### src/rtl/dram_rmw_if.sv
// dram_rmw_if: request/response and bridge C-side bundle for dram_rmw_ctrl
//   req_*  : record operation request (valid/ready, op, addr, four-field delta)
//   resp_* : one-cycle result pulse with final record and status
//   C_*    : single-outstanding command/completion channel to the DRAM bridge
//   master : controller side; slave : requester + bridge side
interface dram_rmw_if #(
    parameter int FLD_W = 12
);
    logic                 req_valid;
    logic                 req_ready;
    logic [1:0]           req_op;
    logic [7:0]           req_addr;
    logic [4*FLD_W-1:0]   req_delta;
    logic                 resp_valid;
    logic [63:0]          resp_data;
    logic [1:0]           resp_err;
    logic                 C_in_valid;
    logic                 C_r_wb;
    logic [7:0]           C_addr;
    logic [63:0]          C_data_w;
    logic                 C_out_valid;
    logic [63:0]          C_data_r;

    modport master (
        input  req_valid, req_op, req_addr, req_delta, C_out_valid, C_data_r,
        output req_ready, resp_valid, resp_data, resp_err,
               C_in_valid, C_r_wb, C_addr, C_data_w
    );

    modport slave (
        output req_valid, req_op, req_addr, req_delta, C_out_valid, C_data_r,
        input  req_ready, resp_valid, resp_data, resp_err,
               C_in_valid, C_r_wb, C_addr, C_data_w
    );
endinterface

### src/rtl/dram_rmw_ctrl.sv
// dram_rmw_ctrl: read-modify-write sequencer in front of the DRAM bridge
//   clk, rst : clock and asynchronous active-high reset
//   bus      : dram_rmw_if.master (request, response, bridge C-side)
// Record layout: f0=[63:52] f1=[51:40] f2=[39:28] f3=[27:16], [15:0] passthrough.
module dram_rmw_ctrl #(
    parameter int FLD_W   = 12,
    parameter int FLD_MAX = 4095
) (
    input  logic       clk,
    input  logic       rst,
    dram_rmw_if.master bus
);
    typedef enum logic [2:0] {IDLE, RD_REQ, RD_WAIT, CALC, WR_REQ, WR_WAIT, RESP} state_t;

    localparam logic [1:0]       OP_ADD = 2'd1;
    localparam logic [1:0]       OP_SUB = 2'd2;
    localparam logic [FLD_W-1:0] MAX    = FLD_W'(FLD_MAX);

    state_t             state_q, state_d;
    logic [1:0]         op_q, op_d;
    logic [7:0]         addr_q, addr_d;
    logic [4*FLD_W-1:0] delta_q, delta_d;
    logic [63:0]        rec_q, rec_d;
    logic [1:0]         err_q, err_d;

    logic               req_ready_q;
    logic               c_in_valid_q, c_r_wb_q;
    logic [7:0]         c_addr_q;
    logic [63:0]        c_data_w_q;
    logic               resp_valid_q;
    logic [63:0]        resp_data_q;
    logic [1:0]         resp_err_q;

    logic [FLD_W-1:0]   f, d;
    logic [FLD_W:0]     sum;
    logic               ovf, insuf;
    logic [63:0]        add_rec, sub_rec;

    // Both candidate records are formed every cycle; CALC picks one by op.
    always_comb begin
        f       = '0;
        d       = '0;
        sum     = '0;
        ovf     = 1'b0;
        insuf   = 1'b0;
        add_rec = rec_q;
        sub_rec = rec_q;
        for (int i = 0; i < 4; i++) begin
            f     = rec_q[63-i*FLD_W -: FLD_W];
            d     = delta_q[4*FLD_W-1-i*FLD_W -: FLD_W];
            sum   = {1'b0, f} + {1'b0, d};
            ovf   = ovf | (sum > {1'b0, MAX});
            insuf = insuf | (f < d);
            add_rec[63-i*FLD_W -: FLD_W] = (sum > {1'b0, MAX}) ? MAX : sum[FLD_W-1:0];
            sub_rec[63-i*FLD_W -: FLD_W] = f - d;
        end
    end

    always_comb begin
        state_d = state_q;
        op_d    = op_q;
        addr_d  = addr_q;
        delta_d = delta_q;
        rec_d   = rec_q;
        err_d   = err_q;
        case (state_q)
            IDLE: begin
                if (bus.req_valid) begin
                    state_d = RD_REQ;
                    op_d    = bus.req_op;
                    addr_d  = bus.req_addr;
                    delta_d = bus.req_delta;
                    err_d   = 2'd0;
                end
            end
            RD_REQ:  state_d = RD_WAIT;
            RD_WAIT: begin
                if (bus.C_out_valid) begin
                    rec_d   = bus.C_data_r;
                    state_d = (op_q == OP_ADD || op_q == OP_SUB) ? CALC : RESP;
                end
            end
            CALC: begin
                if (op_q == OP_ADD) begin
                    rec_d   = add_rec;
                    err_d   = ovf ? 2'd1 : 2'd0;
                    state_d = WR_REQ;
                end else if (insuf) begin
                    err_d   = 2'd2;
                    state_d = RESP;
                end else begin
                    rec_d   = sub_rec;
                    state_d = WR_REQ;
                end
            end
            WR_REQ:  state_d = WR_WAIT;
            WR_WAIT: state_d = bus.C_out_valid ? RESP : WR_WAIT;
            RESP:    state_d = IDLE;
            default: state_d = IDLE;
        endcase
    end

    // Outputs are registered from the next state so they line up with the
    // state they belong to without an extra cycle of latency.
    always_ff @(posedge clk or posedge rst) begin
        if (rst) begin
            state_q      <= IDLE;
            op_q         <= '0;
            addr_q       <= '0;
            delta_q      <= '0;
            rec_q        <= '0;
            err_q        <= '0;
            req_ready_q  <= 1'b1;
            c_in_valid_q <= 1'b0;
            c_r_wb_q     <= 1'b0;
            c_addr_q     <= '0;
            c_data_w_q   <= '0;
            resp_valid_q <= 1'b0;
            resp_data_q  <= '0;
            resp_err_q   <= '0;
        end else begin
            state_q      <= state_d;
            op_q         <= op_d;
            addr_q       <= addr_d;
            delta_q      <= delta_d;
            rec_q        <= rec_d;
            err_q        <= err_d;
            req_ready_q  <= state_d == IDLE;
            c_in_valid_q <= state_d == RD_REQ || state_d == WR_REQ;
            c_r_wb_q     <= state_d == RD_REQ;
            c_addr_q     <= (state_d == RD_REQ || state_d == WR_REQ) ? addr_d : '0;
            c_data_w_q   <= (state_d == WR_REQ) ? rec_d : '0;
            resp_valid_q <= state_d == RESP;
            resp_data_q  <= (state_d == RESP) ? rec_d : '0;
            resp_err_q   <= (state_d == RESP) ? err_d : '0;
        end
    end

    assign bus.req_ready  = req_ready_q;
    assign bus.C_in_valid = c_in_valid_q;
    assign bus.C_r_wb     = c_r_wb_q;
    assign bus.C_addr     = c_addr_q;
    assign bus.C_data_w   = c_data_w_q;
    assign bus.resp_valid = resp_valid_q;
    assign bus.resp_data  = resp_data_q;
    assign bus.resp_err   = resp_err_q;
endmodule

### src/flat_wrapper.sv
// flat-port wrapper written by rule: the top's interface ports become plain ports
module dram_rmw_ctrl_flat 
#(
    parameter int FLD_W   = 12,
    parameter int FLD_MAX = 4095
)
  (clk, rst, bus_req_valid, bus_req_op, bus_req_addr, bus_req_delta, bus_C_out_valid, bus_C_data_r, bus_req_ready, bus_resp_valid, bus_resp_data, bus_resp_err, bus_C_in_valid, bus_C_r_wb, bus_C_addr, bus_C_data_w);
  dram_rmw_if #(.FLD_W(FLD_W)) bus_i ();
  input  logic clk;
  input  logic rst;
  input wire logic [$bits(bus_i.req_valid)-1:0] bus_req_valid;
  input wire logic [$bits(bus_i.req_op)-1:0] bus_req_op;
  input wire logic [$bits(bus_i.req_addr)-1:0] bus_req_addr;
  input wire logic [$bits(bus_i.req_delta)-1:0] bus_req_delta;
  input wire logic [$bits(bus_i.C_out_valid)-1:0] bus_C_out_valid;
  input wire logic [$bits(bus_i.C_data_r)-1:0] bus_C_data_r;
  output wire logic [$bits(bus_i.req_ready)-1:0] bus_req_ready;
  output wire logic [$bits(bus_i.resp_valid)-1:0] bus_resp_valid;
  output wire logic [$bits(bus_i.resp_data)-1:0] bus_resp_data;
  output wire logic [$bits(bus_i.resp_err)-1:0] bus_resp_err;
  output wire logic [$bits(bus_i.C_in_valid)-1:0] bus_C_in_valid;
  output wire logic [$bits(bus_i.C_r_wb)-1:0] bus_C_r_wb;
  output wire logic [$bits(bus_i.C_addr)-1:0] bus_C_addr;
  output wire logic [$bits(bus_i.C_data_w)-1:0] bus_C_data_w;
  assign bus_i.req_valid = bus_req_valid;
  assign bus_i.req_op = bus_req_op;
  assign bus_i.req_addr = bus_req_addr;
  assign bus_i.req_delta = bus_req_delta;
  assign bus_i.C_out_valid = bus_C_out_valid;
  assign bus_i.C_data_r = bus_C_data_r;
  assign bus_req_ready = bus_i.req_ready;
  assign bus_resp_valid = bus_i.resp_valid;
  assign bus_resp_data = bus_i.resp_data;
  assign bus_resp_err = bus_i.resp_err;
  assign bus_C_in_valid = bus_i.C_in_valid;
  assign bus_C_r_wb = bus_i.C_r_wb;
  assign bus_C_addr = bus_i.C_addr;
  assign bus_C_data_w = bus_i.C_data_w;
  dram_rmw_ctrl #(.FLD_W(FLD_W), .FLD_MAX(FLD_MAX)) u_core (.clk(clk), .rst(rst), .bus(bus_i));
endmodule
### config.mk
export PLATFORM = asap7
export DESIGN_NAME = dram_rmw_ctrl_flat
export DESIGN_NICKNAME = d
export VERILOG_FILES = /design/src/rtl/dram_rmw_if.sv /design/src/rtl/dram_rmw_ctrl.sv /design/src/flat_wrapper.sv
export SDC_FILE = /design/constraint.sdc
export NUM_CORES = 1
export LEC_CHECK = 0
export BUFFER_PORTS_ARGS = -buffer_cell BUFx4_ASAP7_75t_R
export CAP_MARGIN = 20
export CORE_ASPECT_RATIO = 1.75
export CORE_UTILIZATION = 36
export CORNER = WC
export DETAILED_ROUTE_END_ITERATION = 8
export MAX_ROUTING_LAYER = M5
export PLACE_DENSITY = 0.67
export SLEW_MARGIN = 10
export SYNTH_ARGS = -nofsm -noshare
export SYNTH_HDL_FRONTEND = slang
export SYNTH_SLANG_ARGS = --single-unit
export TNS_END_PERCENT = 10
### constraint.sdc
# times in ps, capacitances in fF
create_clock -name clk -period 2230 [get_ports clk]
set_clock_uncertainty 15 [all_clocks]
set_input_delay 0 -clock clk [delete_from_list [all_inputs] [get_ports clk]]
set_output_delay 0 -clock clk [all_outputs]
set_load 1 [all_outputs]
### asap7_excerpts/config.mk
# From asap7/config.mk (excerpt)
# The design's config.mk overrides what is set with ?=.
export DONT_USE_CELLS          = *x1p*_ASAP7* *xp*_ASAP7*
export DONT_USE_CELLS          += SDF* ICG*
export PLACE_DENSITY ?= 0.60
export MIN_ROUTING_LAYER       ?= M2
export MIN_CLK_ROUTING_LAYER   ?= M4
export MAX_ROUTING_LAYER       ?= M7
### asap7_excerpts/tech.lef
# From asap7/lef/asap7_tech_1x_201209.lef (excerpt)
LAYER M2
  TYPE ROUTING ;
  DIRECTION HORIZONTAL ;
  WIDTH 0.018 ;
  PITCH 0.045 0.036 ;
END M2
LAYER M3
  TYPE ROUTING ;
  DIRECTION VERTICAL ;
  PITCH 0.036 ;
  WIDTH 0.018 ;
END M3
LAYER M4
  TYPE ROUTING ;
  DIRECTION HORIZONTAL ;
  PITCH 0.048 ;
  WIDTH 0.024 ;
END M4
LAYER M5
  TYPE ROUTING ;
  DIRECTION VERTICAL ;
  PITCH 0.048 ;
  WIDTH 0.024 ;
END M5
LAYER M6
  TYPE ROUTING ;
  DIRECTION HORIZONTAL ;
  PITCH 0.064 ;
  WIDTH 0.032 ;
END M6
LAYER M7
  TYPE ROUTING ;
  DIRECTION VERTICAL ;
  PITCH 0.064 ;
  WIDTH 0.032 ;
  TYPE ROUTING ;
  DIRECTION VERTICAL ;
END M7
# From asap7/lef/asap7sc7p5t_28_R_1x_220121a.lef (excerpt)
SITE asap7sc7p5t
  CLASS CORE ;
  SIZE 0.054 BY 0.270 ;
END asap7sc7p5t
### asap7_excerpts/setRC.tcl
# From asap7/setRC.tcl (excerpt)
# Resistance in kohm and capacitance in fF, per um of wire. Final timing uses extracted values instead.
set_layer_rc -layer M2 -resistance 4.62311E-02 -capacitance 1.84542E-01
set_layer_rc -layer M3 -resistance 3.63251E-02 -capacitance 1.53955E-01
set_layer_rc -layer M4 -resistance 2.03083E-02 -capacitance 1.89434E-01
set_layer_rc -layer M5 -resistance 1.93005E-02 -capacitance 1.71593E-01
set_layer_rc -layer M6 -resistance 1.18619E-02 -capacitance 1.76146E-01
set_layer_rc -layer M7 -resistance 1.25311E-02 -capacitance 1.47030E-01
set_wire_rc -signal -resistance 3.23151E-02 -capacitance 1.73323E-01
set_wire_rc -clock -resistance 5.13971E-02 -capacitance 1.44549E-01
### asap7_excerpts/cells.lib
/* An excerpt, not the whole library; the values are those that the flow read. It holds, for a
   selection of cell families, the type with the most instances after synthesis (run 1). It also
   covers part of the worst setup path after synthesis (run 1). Delay tables are given for some arcs
   of that path. Where several tables fit an arc's edges, the slowest sets its delay; tables that
   set no delay on this path are left out. Further tables are examples, with their first few index
   points only. All files have the units and conditions of the first. Other cells, attributes and
   tables are omitted. */
/* asap7/lib/NLDM/asap7sc7p5t_AO_RVT_SS_nldm_211120.lib.gz */
library (asap7sc7p5t_AO_RVT_SS_nldm_211120) {
  delay_model : table_lookup;
  capacitive_load_unit (1,ff);
  leakage_power_unit : "1pW";
  time_unit : "1ps";
  voltage_unit : "1V";
  nom_temperature : 100;
  nom_voltage : 0.63;
  operating_conditions (PVT_0P63V_100C) {
    process : 1;
    temperature : 100;
    voltage : 0.63;
  }
  lu_table_template (delay_template_7x7_x1) {
    variable_1 : input_net_transition;
    variable_2 : total_output_net_capacitance;
  }
  cell (AO211x2_ASAP7_75t_R) {
    area : 0.23328;
    pin (Y) {
      direction : output;
      function : "(A1 * A2) + (B) + (C)";
      timing () {
        related_pin : "B";
        timing_sense : positive_unate;
        timing_type : combinational;
        when : "(A1 * !A2 * !C)";
        cell_fall (delay_template_7x7_x1) {
          index_1 ("5, 10, 20, 40, 80, 160, 320");
          index_2 ("1.44, 2.88, 5.76, 11.52, 23.04, 46.08, 92.16");
          values ( \
            "35.876, 41.1644, 49.8298, 64.9408, 93.3564, 149.324, 260.918", \
            "37.1013, 42.3927, 51.0607, 66.174, 94.5916, 150.559, 262.155", \
            "39.3848, 44.6761, 53.3469, 68.4621, 96.8848, 152.865, 264.461", \
            "43.812, 49.0911, 57.7385, 72.9043, 101.383, 157.41, 268.964", \
            "50.2559, 55.7782, 64.7459, 80.1327, 108.658, 164.621, 276.218", \
            "58.5988, 64.4609, 73.7845, 89.5074, 118.319, 174.535, 286.151", \
            "67.6088, 73.982, 83.7287, 100.062, 128.949, 185.407, 297.313" \
          );
        }
      }
    }
    pin (A1) {
      direction : input;
      capacitance : 0.843544;
    }
    pin (A2) {
      direction : input;
      capacitance : 0.793978;
    }
    pin (B) {
      direction : input;
      capacitance : 0.768002;
    }
    pin (C) {
      direction : input;
      capacitance : 0.807729;
    }
  }
}
/* asap7/lib/NLDM/asap7sc7p5t_INVBUF_RVT_SS_nldm_220122.lib.gz */
library (asap7sc7p5t_INVBUF_RVT_SS_nldm_211120) {
  cell (BUFx2_ASAP7_75t_R) {
    area : 0.0729;
    leakage_power () {
      value : 1885.9;
    }
    pin (Y) {
      direction : output;
      function : "A";
    }
    pin (A) {
      direction : input;
      capacitance : 0.5065;
    }
  }
  cell (INVx1_ASAP7_75t_R) {
    area : 0.04374;
    leakage_power () {
      value : 707.158;
    }
    pin (Y) {
      direction : output;
      function : "!A";
    }
    pin (A) {
      direction : input;
      capacitance : 0.578766;
    }
  }
}
/* asap7/lib/NLDM/asap7sc7p5t_OA_RVT_SS_nldm_211120.lib.gz */
library (asap7sc7p5t_OA_RVT_SS_nldm_211120) {
  power_lut_template (power_template_7x7_x1) {
    variable_1 : input_transition_time;
    variable_2 : total_output_net_capacitance;
  }
  cell (OA21x2_ASAP7_75t_R) {
    area : 0.10206;
    leakage_power () {
      value : 2495.68;
    }
    pin (Y) {
      direction : output;
      function : "(A1 * B) + (A2 * B)";
      internal_power () {
        related_pin : "B";
        when : "(!A1 * A2)";
        rise_power (power_template_7x7_x1) {
          index_1 ("5, 10");
          index_2 ("1.44, 2.88, 5.76");
          values ( \
            "0.137654, 0.143701, 0.149335", \
            "0.135728, 0.141562, 0.147293" \
          );
        }
      }
    }
    pin (A1) {
      direction : input;
      capacitance : 0.513005;
    }
    pin (A2) {
      direction : input;
      capacitance : 0.542924;
    }
    pin (B) {
      direction : input;
      capacitance : 0.531608;
    }
  }
}
/* asap7/lib/NLDM/asap7sc7p5t_SEQ_RVT_SS_nldm_220123.lib */
library (asap7sc7p5t_SEQ_RVT_SS_nldm_220123) {
  power_lut_template (passive_power_template_7x1) {
    variable_1 : input_transition_time;
  }
  cell (DFFASRHQNx1_ASAP7_75t_R) {
    area : 0.37908;
    leakage_power () {
      value : 4004.39;
    }
    pin (QN) {
      direction : output;
      function : "IQN";
    }
    pin (CLK) {
      direction : input;
      capacitance : 0.433982;
      internal_power () {
        when : "(!D * !RESETN * !SETN * !QN)";
        rise_power (passive_power_template_7x1) {
          index_1 ("5, 10");
          values ( \
            "0.212268, 0.210696" \
          );
        }
      }
    }
    pin (D) {
      direction : input;
      capacitance : 0.527811;
    }
    pin (RESETN) {
      direction : input;
      capacitance : 0.704025;
    }
    pin (SETN) {
      direction : input;
      capacitance : 1.02641;
    }
    ff (IQN,IQNN) {
      clear : "!SETN";
      clocked_on : "CLK";
      next_state : "!D";
      preset : "!RESETN";
    }
  }
}
/* asap7/lib/NLDM/asap7sc7p5t_SIMPLE_RVT_SS_nldm_211120.lib.gz */
library (asap7sc7p5t_SIMPLE_RVT_SS_nldm_211120) {
  lu_table_template (delay_template_7x7_x1) {
    variable_1 : input_net_transition;
    variable_2 : total_output_net_capacitance;
  }
  cell (AND2x2_ASAP7_75t_R) {
    area : 0.08748;
    leakage_power () {
      value : 2258.46;
    }
    pin (Y) {
      direction : output;
      function : "(A * B)";
    }
    pin (A) {
      direction : input;
      capacitance : 0.447496;
    }
    pin (B) {
      direction : input;
      capacitance : 0.490388;
    }
  }
  cell (MAJx2_ASAP7_75t_R) {
    area : 0.13122;
    pin (Y) {
      direction : output;
      function : "(A * B) + (A * C) + (B * C)";
      timing () {
        related_pin : "C";
        timing_sense : positive_unate;
        timing_type : combinational;
        when : "(A * !B)";
        cell_rise (delay_template_7x7_x1) {
          index_1 ("5, 10, 20, 40, 80, 160, 320");
          index_2 ("1.44, 2.88, 5.76, 11.52, 23.04, 46.08, 92.16");
          values ( \
            "32.8019, 38.6607, 48.8716, 67.8778, 105.031, 178.943, 326.479", \
            "34.4743, 40.3476, 50.5334, 69.5412, 106.701, 180.602, 328.155", \
            "37.3928, 43.2649, 53.4459, 72.4596, 109.625, 183.541, 331.082", \
            "42.7124, 48.5517, 58.7068, 77.7101, 114.865, 188.779, 336.301", \
            "51.3244, 57.3344, 67.657, 86.7556, 123.957, 197.871, 345.448", \
            "63.8045, 70.136, 80.7248, 99.8661, 137.183, 211.198, 358.748", \
            "80.8295, 87.6704, 98.7609, 118.272, 155.67, 229.991, 377.495" \
          );
        }
      }
    }
    pin (A) {
      direction : input;
      capacitance : 0.55588;
    }
    pin (B) {
      direction : input;
      capacitance : 1.04623;
    }
    pin (C) {
      direction : input;
      capacitance : 0.882621;
    }
  }
}
; ---- Word level (Yosys, flattened, before mapping)
; Cells that the tools add are included.
[word_totals]
ff_bits = 269
in_bits = 126
output_inout_bits = 142
[op_classes]
mux = 26
n_addsub = 8
n_reduce_logical = 5
order_cmp = 8
n_bitwise = 6
n_eq_ne = 10
[ops]
columns = op, count
row1 = $mux 64, 5
row2 = $pmux 64 s2, 1
row3 = $add 12x12->13, 4
row4 = $gt 13x12->1 const B, 4
row5 = $lt 12x12->1, 4
row6 = $mux 12, 4
row7 = $sub 12x12->12, 4
row8 = $mux 8, 3
row9 = $pmux 3 s6, 1
row10 = $eq 3x3->1 const B, 4
row11 = $mux 2, 6
row12 = $mux 3, 4
row13 = $eq 3x1->1 const B, 2
row14 = $eq 3x2->1 const B, 2
row15 = $logic_not 3->1, 2
row16 = $or 1x1->1, 6
row17 = $pmux 2 s2, 1
row18 = $eq 2x1->1 const B, 1
row19 = $eq 2x2->1 const B, 1
row20 = $logic_or 1x1->1, 2
row21 = $reduce_and 2->1, 1
row22 = $mux 1, 1

; ---- Logic depth before layout (Yosys ltp)
; Gate-level depths: netlist (run 1).
[logic_depth]
ltp_word = 10
depth_mapped = 15
depth_no_buf = 14

; ---- Least setup slack after synthesis (run 1)
; OpenSTA, ideal clock, no wires.
[synth_path]
path_type = reg2reg
startpoint = register u_core.rec_q[53]
endpoint = register u_core.resp_data_q[19] (netlist: u_core.bus.resp_data[19])
setup_time_ps = 38.7
path_slack_ps = 1377.0
required_ps = 2176.3
path_buffers = 2
arrival_time_ps = 799.3
period_less_slack_ps = 853.0
stages_incl_launch_ff = 15
path_cell_list = DFFASRHQNx1 > OA211x2 > AO211x2 > FAx1 > OR2x2 > MAJx2 > AO32x1 > AND3x1 > OA21x2 > AND4x2 > BUFx3 > BUFx2 > AND4x1 > NOR3x1 > NOR2x1
[synth_via]
elab_chain_len = 9
[synth_rtl]
columns = element, line
row1 = from (decl), dram_rmw_ctrl.sv:23  ; logic [63:0] rec_q, rec_d;
row2 = from (signal assigned), dram_rmw_ctrl.sv:126  ; rec_q <= rec_d;
row3 = $lt 12x12->1 (*), dram_rmw_ctrl.sv:53  ; insuf = insuf | (f < d);
row4 = $or 1x1->1 (*) (3 in a row), dram_rmw_ctrl.sv:53
row5 = $mux 2, dram_rmw_ctrl.sv:88  ; end else if (insuf) begin
row6 = $mux 3, dram_rmw_ctrl.sv:84  ; if (op_q == OP_ADD) begin
row7 = $pmux 3 s6, dram_rmw_ctrl.sv:66  ; case (state_q)
row8 = $eq 3x3->1, dram_rmw_ctrl.sv:134  ; resp_data_q <= (state_d == RESP) ? rec_d : '0;
row9 = $mux 64 (*), dram_rmw_ctrl.sv:134
row10 = to (signal assigned), dram_rmw_ctrl.sv:134
row11 = to (decl), dram_rmw_ctrl.sv:31  ; logic [63:0] resp_data_q;
; Mark *: on every way between the ends. The rest lies on a longest branch, timed or not.
; A chain may end at the register's enable or synchronous reset.

; ---- Final worst setup path (run 1)
[layout_path]
startpoint = register u_core.rec_q[53]
endpoint = register u_core.resp_data_q[63] (netlist: u_core.bus.resp_data[63])
[layout_via]
elab_chain_len = 9
[layout_rtl]
columns = element, line
row1 = branches (longest 8 deep; another with $add 12x12->13), --
row2 = $mux 64 (*), dram_rmw_ctrl.sv:134
; Mark *: on every way between the ends.

; ---- Cells and area after synthesis (run 1), for the excerpt's cell types
[synth_cell_usage]
columns = cell_type, count, total_area_um2
row1 = DFFASRHQNx1, 269, 101.973
row2 = INVx1, 249, 10.891
row3 = OA21x2, 178, 18.167
row4 = BUFx2, 151, 11.008
row5 = AND2x2, 130, 11.372
row6 = MAJx2, 60, 7.873
row7 = AO211x2, 5, 1.166
row8 = other types (35), 766, 88.705
row9 = all cells, 1808, 251.155

; ---- Worst setup path after synthesis (run 1), arc by arc
; OpenSTA, ideal clock, no wires.
[synth_path_start]
path_type = reg2reg
launch_clock_arrival_ps = 0.0
[synth_path_arcs]
columns = cell_type, pins, edge_in_out, in_slew_ps, fanout, output_load_fF, cell_delay_ps
row1 = DFFASRHQNx1, CLK -> QN, rise -> fall, 0.0, 6, 6.01, 124.0
row2 = OA211x2, C -> Y, fall -> fall, 89.3, 1, 0.77, 82.9
row3 = AO211x2, B -> Y, fall -> fall, 21.9, 3, 3.26, 46.3
row4 = FAx1, CI -> CON, fall -> rise, 25.7, 3, 1.87, 48.9
row5 = OR2x2, B -> Y, rise -> rise, 88.6, 1, 0.88, 47.8
row6 = MAJx2, C -> Y, rise -> rise, 16.6, 2, 0.87, 34.1
row7 = AO32x1, A2 -> Y, rise -> rise, 16.2, 3, 1.75, 43.7
row8 = AND3x1, B -> Y, rise -> rise, 35.1, 2, 1.42, 46.6
row9 = OA21x2, A2 -> Y, rise -> rise, 29.9, 7, 3.25, 44.6
row10 = AND4x2, C -> Y, rise -> rise, 31.6, 8, 4.45, 71.1
row11 = BUFx3, A -> Y, rise -> rise, 47.9, 10, 4.81, 44.1
row12 = BUFx2, A -> Y, rise -> rise, 29.8, 10, 7.77, 54.7
row13 = AND4x1, B -> Y, rise -> rise, 60.5, 1, 1.16, 57.6
row14 = NOR3x1, B -> Y, rise -> fall, 30.0, 3, 2.47, 32.2
row15 = NOR2x1, A -> Y, fall -> rise, 40.0, 1, 0.53, 20.8
[synth_path_end]
arrival_time_ps = 799.3
required_ps = 2176.3
path_slack_ps = 1377.0

==> metrics.md, run 1 <==
| Metric | Value |
|---|---|
| Synth warn | `1` |
| DR WL M3 | `3680 µm` |
| Largest stage delay on the critical path | `163 ps` |
| Die Y | `36.9 µm` |
| Max Cap Violations | `0` |
| Clk sinks | `269` |
| First DRT Iteration DRCs | `352` |
| Die ar. | `811 µm²` |
| Final wirelength | `6810 µm` |
| R2R depth | `14` |
| Setup Buffers After CTS | `0` |
| Final hold vios | `0` |
| TritonCTS Buffers | `17` |
| Post-synth top cells | `DFFASRHQNx1, INVx1, OA21x2, BUFx2, AND2x2` |
| Chip Width | `22.0 µm` |
| Leak | `3580 nW` |
| Slowest cell on crit path | `AND4x2` |
| Syn Inst Count | `1808` |
| IO buf count | `267` |
| Setup CP Type | `flop to flop` |
| Sequential cell area | `102 µm²` |
| Status | `complete, no violations` |
| DR vias | `19500` |
| H-tree Lvls | `1` |
| Clock latency on the worst-skew pair | `128 ps` |
| M4 WL | `591 µm` |
| Critical Path Source Type | `flop` |
| TritonCTS clock tree | `built` |
| Num rows | `129` |
| Critical path, cell by cell | `OA211x2 > AO211x2 > FAx1 > OR2x2 > MAJx2 > AO32x1 > AND3x1 > OA21x2 > AND4x2 > OAI22x1 > BUFx2 > NAND2x2 > INVx3 > OA211x2` |
| Routed WL per cell | `2.38 µm` |
| Top post-synthesis cells by area | `DFFASRHQNx1, OA21x2, XNOR2x2, AND2x2, BUFx2` |
| Final #Nets | `2734` |
| Worst EP arrival | `1307 ps` |
| Synth unique cells | `42` |
| Core area | `694 µm²` |
| Ant diodes | `0` |
| Min cycle time layout | `1207 ps` |
| Synth area leader | `DFFASRHQNx1` |
| DRC violations left | `0` |
| Unrepaired setup endpoints after global routing | `no` |
| Reg-to-Reg Start | `u_core.rec_q[53]` |
| Post-route non-filler standard cell count | `2861` |
| Count of final setup violators | `0` |
| Final Max Slew Viols | `0` |
| Gr usage total | `13.0%` |
| Max clock buf depth | `3` |
| Clk pin slew, worst setup/hold paths | `26 ps` |
| Largest net degree at the start of global routing | `76` |
| Global-route wire length before repair | `10200 µm` |
| HPWL after DPL | `4800 µm` |
| Synth Flop Type | `DFFASRHQNx1` |
| M2 Routed Length | `2260 µm` |
| WP data required | `2331 ps` |
| Max frequency | `829 MHz` |
| Via-to-Cell Ratio | `6.83` |
| Final Wtd Congestion | `0.655` |
| Pre-Repair DR Iteration Count | `5` |
| Synth Register Bits | `269` |
| Initial Util | `36.2%` |
| Post-Route Setup TNS | `0 ps` |
| Fraction of layout cells with a size suffix above 1 | `52.0%` |
| Fillers | `3449` |
| Dpl cells | `2456` |
| Worst vdd ir | `0.000864 V` |
| Avg Inst Size Synth | `0.139 µm²` |
| CP startpoint | `u_core.rec_q[53]` |
| Hold wc startpoint | `bus_C_data_r[48]` |
| Final period utilization | `54.1%` |
| Top-count cell post-synth | `DFFASRHQNx1` |
| Multi-input logic area | `126 µm²` |
| Worst Hold Depth | `6` |
| Power Density | `2720 mW/mm²` |
| Element type at the critical path end | `flop` |
| Number of global-route vias before repair | `18700` |
| FFs w/ async S/R, synth | `100%` |
| Final ANT Viol Nets | `0` |
| CP dominant cell by count | `OA211x2` |
| Root Buffer | `BUFx8` |
| Max_slew headroom | `18.4%` |
| Maximum fanout along the worst path | `43` |
| Share of the synthesized area in the top cell type | `40.6%` |
| Slew @ Worst Pin | `261 ps` |
| Sequential-to-total area share from yosys stat | `40.6%` |
| IO Count | `268` |
| Area growth syn-to-layout | `28.7%` |
| Total gr overflow | `0` |
| Mapped cell area | `251 µm²` |
| HP Class | `primary input to flop` |
==> power by group <==
part	total [W]	internal, W	switching [W]	leakage [nW]
clock	0.0000888	0.0000433	0.0000453	143
combinational	0.000580	0.000320	0.000257	2860
sequential	0.000210	0.000157	0.0000530	585
total	0.000879	0.000520	0.000355	3580
==> kinds of logic (layout without fill, tap and decap cells) <==
group	Yosys count	after routing	synth area share, %
buffers and inverters	411	938	9.10
XOR/XNOR	127	127	8.11
AND/OR/NAND/NOR	492	492	17.8
flip-flops	269	269	40.6
other	1	269	0.0174
adder cells (fa/ha/maj)	74	74	4.27
AO/OA/AOI/OAI	434	434	20.1
==> flip-flops by register name (all words and copies together) (netlist names) <==
| register | count |
|---|---|
| u_core.bus.C_data_w | 64 |
| u_core.bus.resp_data | 64 |
| u_core.rec_q | 64 |
| u_core.delta_q | 48 |
| u_core.addr_q | 8 |
| u_core.bus.C_addr | 8 |
| u_core.state_q | 3 |
| u_core.bus.resp_err | 2 |
| u_core.err_q | 2 |
| u_core.op_q | 2 |
| u_core.bus.C_in_valid | 1 |
| u_core.bus.C_r_wb | 1 |
| u_core.bus.req_ready | 1 |
| u_core.bus.resp_valid | 1 |
==> final cells by class <==
class	count	share of cell area [%]
clock buffers	19	1.67
clock inverters	9	0.726
inverters	250	3.41
multi-input cells	1127	39.1
flip-flops and latches	269	31.5
well taps	258	2.33
tie cells	269	3.64
repair buffers	660	17.6
==> worst max-delay path: cells and delay by family (launching register included) <==
kind | cells | cell delay (ps)
adder cells (fa/ha/maj) | 2 | 92
AND/OR/NAND/NOR | 4 | 336
flip-flops | 1 | 137
AO/OA/AOI/OAI | 6 | 425
buffers and inverters | 2 | 166
==> stage by stage <==
| step | instance area, µm² | utilization, % | setup slack, ps | hold WS [ps] | total power [W] |
|---|---|---|---|---|---|
| floorplan | 263 | - | 585 | -7.99 | 0.000691 |
| global placement | 287 | 41.4 | 1058 | 36.5 | 0.000756 |
| detailed placement | 287 | 41.4 | 1035 | 37.0 | 0.000762 |
| CTS | 322 | 46.4 | 1030 | 0.221 | 0.000876 |
| global route | 323 | 46.6 | 987 | 0.550 | 0.000911 |
| finish | 323 | 46.6 | 1023 | 5.31 | 0.000879 |
==> metal layers <==
layer  track usage, %  share of wire (%)  vias up
M7                  -                  0        -
M6                  -                  0        0
M5               2.72                4.1        0
M4               1.80                8.7      206
M3               23.0                 54     1166
M2               20.5                 33    10900
M1                  -                  -     7217
==> timing repair <==
item	CTS	global route
endpoints found under the setup margin	0	0
hold buffers	370	2
endpoints found under the hold margin	266	2
==> layout by cell type, fill, tap and decap left out, drive strengths merged, types with 14 or more instances in the layout <==
cell type / Yosys / layout
XOR2: 34 / 34
FA: 14 / 14
OR4: 16 / 16
DFFASRHQN: 269 / 269
OA21: 178 / 178
AOI21: 16 / 16
AND2: 130 / 130
OA31: 15 / 15
MAJ: 60 / 60
INV: 250 / 254
NAND2: 75 / 75
OA211: 32 / 32
BUF: 161 / 679
NOR2: 44 / 44
OR2: 88 / 88
AO21: 85 / 85
AO22: 14 / 14
AND5: 23 / 23
OR3: 34 / 34
AND3: 58 / 58
XNOR2: 93 / 93
TIEHI: 1 / 269
OAI21: 19 / 19
AO221: 24 / 24
==> final timing paths <==
kind	end	slack, ps
setup / recovery	u_core.bus.resp_data[63]	1023
hold / removal	u_core.rec_q[48]	5
setup reg to reg	u_core.bus.resp_data[63]	1023
hold reg to reg	u_core.err_q[1]	88
max in group asynchronous	u_core.addr_q[0]	1815
min in group asynchronous	u_core.bus.resp_data[47]	12
(Power assumes the default switching activity.)
==> inputs of run 2 (changes only) <==
--- a/config.mk
+++ b/config.mk
@@ -12,7 +12,7 @@
 export CORNER = WC
 export DETAILED_ROUTE_END_ITERATION = 8
 export MAX_ROUTING_LAYER = M5
-export PLACE_DENSITY = 0.67
+export PLACE_DENSITY = 0.69
 export SLEW_MARGIN = 10
 export SYNTH_ARGS = -nofsm -noshare
 export SYNTH_HDL_FRONTEND = slang
==> constraint.sdc (replaced) <==
# times in ps, capacitances in fF
create_clock -name clk -period 1037 [get_ports clk]
set_clock_uncertainty 15 [all_clocks]
set_input_delay 0 -clock clk [delete_from_list [all_inputs] [get_ports clk]]
set_output_delay 0 -clock clk [all_outputs]
set_load 1 [all_outputs]
==> run 2 against run 1 <==
Global-route usage barely moved. Non-clock buffer count fell by 7. Routed wire length rose by 0.73%. Highest routed layer unchanged. Clock power rose by 99%. Sequential power rose by 120%. Worst hold slack improved by 1.2 ps. Critical path depth fell by 1.
==> metrics.md, run 2 (synthesis results as in run 1) <==
| Metric | Value |
|---|---|
| Final hold vios | `0 (unchanged)` |
| Num rows | `129 (unchanged)` |
| CP delay by family, top | `compound AO/OA/AOI/OAI gates (unchanged)` |
| Commonest non-fill, non-tap cell in the layout | `BUFx2 (unchanged)` |
| Gr usage total | `13.0% (about the same)` |
| Critical path, cell by cell | `OA211x2 > AO211x2 > FAx1 > OR2x2 > MAJx2 > AO32x1 > AND3x1 > OA21x2 > AND4x2 > OAI22x1 > NAND2x2 > INVx3 > OA211x2 (was OA211x2 > AO211x2 > FAx1 > OR2x2 > MAJx2 > AO32x1 > AND3x1 > OA21x2 > AND4x2 > OAI22x1 > BUFx2 > NAND2x2 > INVx3 > OA211x2)` |
| R2r endpoint | `u_core.bus.resp_data[63] (unchanged)` |
| Count of final setup violators | `0 (unchanged)` |
| Maximum fanout along the worst path | `43 (unchanged)` |
| Overall power | `0.00187 W (was 0.000879 W)` |
| Net Sw Power | `0.000759 W (was 0.000355 W)` |
| Internal power | `0.00111 W (was 0.000520 W)` |
| Clock Power Share | `9.4% (was 10.1%)` |
| Setup Buffers After CTS | `0 (unchanged)` |
| Largest net degree at the start of global routing | `92 (was 76)` |
| Largest stage delay on the critical path | `137 ps (was 163 ps)` |
| M4 WL | `642 µm (was 591 µm)` |
| Max Cap Violations | `0 (unchanged)` |
| Final period utilization | `91.6% (was 54.1%)` |
| Final #Nets | `2726 (was 2734)` |
| Unrepaired setup endpoints after global routing | `no (unchanged)` |
| TritonCTS clock tree | `built (unchanged)` |
| Slowest cell on crit path | `DFFASRHQNx1 (was AND4x2)` |
| Max frequency | `1050 MHz (was 829 MHz)` |
| Hold wc startpoint | `bus_C_data_r[52] (was bus_C_data_r[48])` |
| Sequential power share | `24.2% (was 23.9%)` |
| Hold Path Sink | `u_core.rec_q[52] (was u_core.rec_q[48])` |
| Multi-input logic area | `126 µm² (unchanged)` |
| DRC violations left | `0 (unchanged)` |
| Fraction of layout cells with a size suffix above 1 | `51.8% (was 52.0%)` |
| H-tree Lvls | `1 (unchanged)` |
| Number of global-route vias before repair | `18700 (about the same)` |
| Area growth syn-to-layout | `27.9% (was 28.7%)` |
| Root Buffer | `BUFx8 (unchanged)` |
| Routed WL per cell | `2.40 µm (was 2.38 µm)` |
| Logic gate share of total power | `66.3% (was 66.0%)` |
| Most frequent cells in the layout | `BUFx2, DFFASRHQNx1, TIEHIx1 (unchanged)` |
| Via-to-Cell Ratio | `6.85 (was 6.83)` |
| IO buf count | `267 (unchanged)` |
| First DRT Iteration DRCs | `360 (was 352)` |
| Setup CP Type | `flop to flop (unchanged)` |
| WP data required | `1135 ps (was 2331 ps)` |
| CP dominant cell by count | `OA211x2 (unchanged)` |
| Worst vdd ir | `0.00278 V (was 0.000864 V)` |
| Initial Util | `36.2% (unchanged)` |
| HP Class | `primary input to flop (unchanged)` |
| Status | `complete, no violations (unchanged)` |
| Reg-to-Reg Start | `u_core.rec_q[53] (unchanged)` |
| Ant diodes | `0 (unchanged)` |
| Leak | `3540 nW (was 3580 nW)` |
| Power Density | `5820 mW/mm² (was 2720 mW/mm²)` |
| Min cycle time layout | `950 ps (was 1207 ps)` |
| Die ar. | `811 µm² (unchanged)` |
| DR WL M3 | `3780 µm (was 3680 µm)` |
| Worst EP arrival | `1048 ps (was 1307 ps)` |
| # hold bufs at CTS | `363 (was 370)` |
| Total gr overflow | `0 (unchanged)` |
| Worst Path Buf+Inv | `1 (was 2)` |
| IO Count | `268 (unchanged)` |
| Max_slew headroom | `16.8% (was 18.4%)` |
| Final wirelength | `6860 µm (was 6810 µm)` |
| Pre-Repair DR Iteration Count | `4 (was 5)` |
| Critical Path Source Type | `flop (unchanged)` |
| Final Max Slew Viols | `0 (unchanged)` |
| TritonCTS Buffers | `16 (was 17)` |
| Clk pin slew, worst setup/hold paths | `25 ps (was 26 ps)` |
| Post-Route Utilization | `46.3% (was 46.6%)` |
| Post-Route Setup TNS | `0 ps (unchanged)` |
| Placed Area | `288 µm² (was 287 µm²)` |
| Clk sinks | `269 (unchanged)` |
| Global-route wire length before repair | `10200 µm (about the same)` |
| R2R setup slack | `87 ps (was 1023 ps)` |
| Finished Cell Area | `321 µm² (was 323 µm²)` |
| R2R depth | `13 (was 14)` |
| M2 Routed Length | `2210 µm (was 2260 µm)` |
| Clock latency on the worst-skew pair | `127 ps (was 128 ps)` |
| Chip Width | `22.0 µm (unchanged)` |
| Max clock buf depth | `3 (unchanged)` |
| Slew @ Worst Pin | `266 ps (was 261 ps)` |
| DR vias | `19500 (about the same)` |
| Final Wtd Congestion | `0.654 (was 0.655)` |
| Fillers | `3476 (was 3449)` |
| HPWL after DPL | `4910 µm (was 4800 µm)` |
| Worst Hold Depth | `5 (was 6)` |
| Die Y | `36.9 µm (unchanged)` |
| Core area | `694 µm² (unchanged)` |
| Element type at the critical path end | `flop (unchanged)` |
| Switching Fraction | `40.6% (was 40.4%)` |
| Sequential cell area | `102 µm² (unchanged)` |
| Final ANT Viol Nets | `0 (unchanged)` |
## run 2: power groups by stage
stage                     Combinational [W]  Sequential, W  Clock (W)
final                               0.00124       0.000453   0.000177
after global routing                0.00129       0.000460   0.000187
after CTS                           0.00123       0.000452   0.000179
after detailed placement            0.00118       0.000456          0
after global placement              0.00117       0.000455          0
after floorplan                     0.00108       0.000400          0
## run 2: per-stage QoR
| step | instances | setup slack (ps) | hold slack [ps] |
|---|---|---|---|
| final | 2853 | 87.0 | 6.51 |
| after global routing | 2853 | 65.4 | 0.314 |
| after CTS | 2853 | 92.5 | 0.0610 |
| after detailed placement | 2463 | 99.9 | 35.1 |
| after global placement | 2463 | 116 | 34.0 |
| after floorplan | 2076 | 184 | -7.99 |
## run 2: final cells by class
class                   instances  share of cell area (%)
clock buffers                  18                    1.62
clock inverters                 9                   0.477
inverters                     250                    3.45
multi-input cells            1127                    39.3
flip-flops and latches        269                    31.8
well taps                     258                    2.34
tie cells                     269                    3.66
repair buffers                653                    17.4
## run 2: tightest hold or removal path: stages
cell and delay [ps]:
BUFx2 20, BUFx4 31, BUFx2 24, OA211x2 37, OR2x2 28
## run 2: routing by layer
layer | track usage (%) | vias to the layer above | share of wire (%)
M7 | - | - | 0
M6 | - | 0 | 0
M5 | 2.22 | 0 | 3.3
M4 | 1.65 | 166 | 9.4
M3 | 23.6 | 1206 | 55
M2 | 20.5 | 11000 | 32
M1 | - | 7201 | -
## run 2: worst max path at each step
stage                           from  cells past startpoint                        to
finish              u_core.rec_q[53]                     13  u_core.bus.resp_data[63]
global route        u_core.rec_q[53]                     13  u_core.bus.resp_data[63]
CTS                 u_core.rec_q[53]                     13  u_core.bus.resp_data[63]
detailed placement  u_core.rec_q[53]                     13  u_core.bus.resp_data[63]
global placement    u_core.rec_q[53]                     13  u_core.bus.resp_data[63]
floorplan           u_core.rec_q[53]                     14  u_core.bus.resp_data[19]
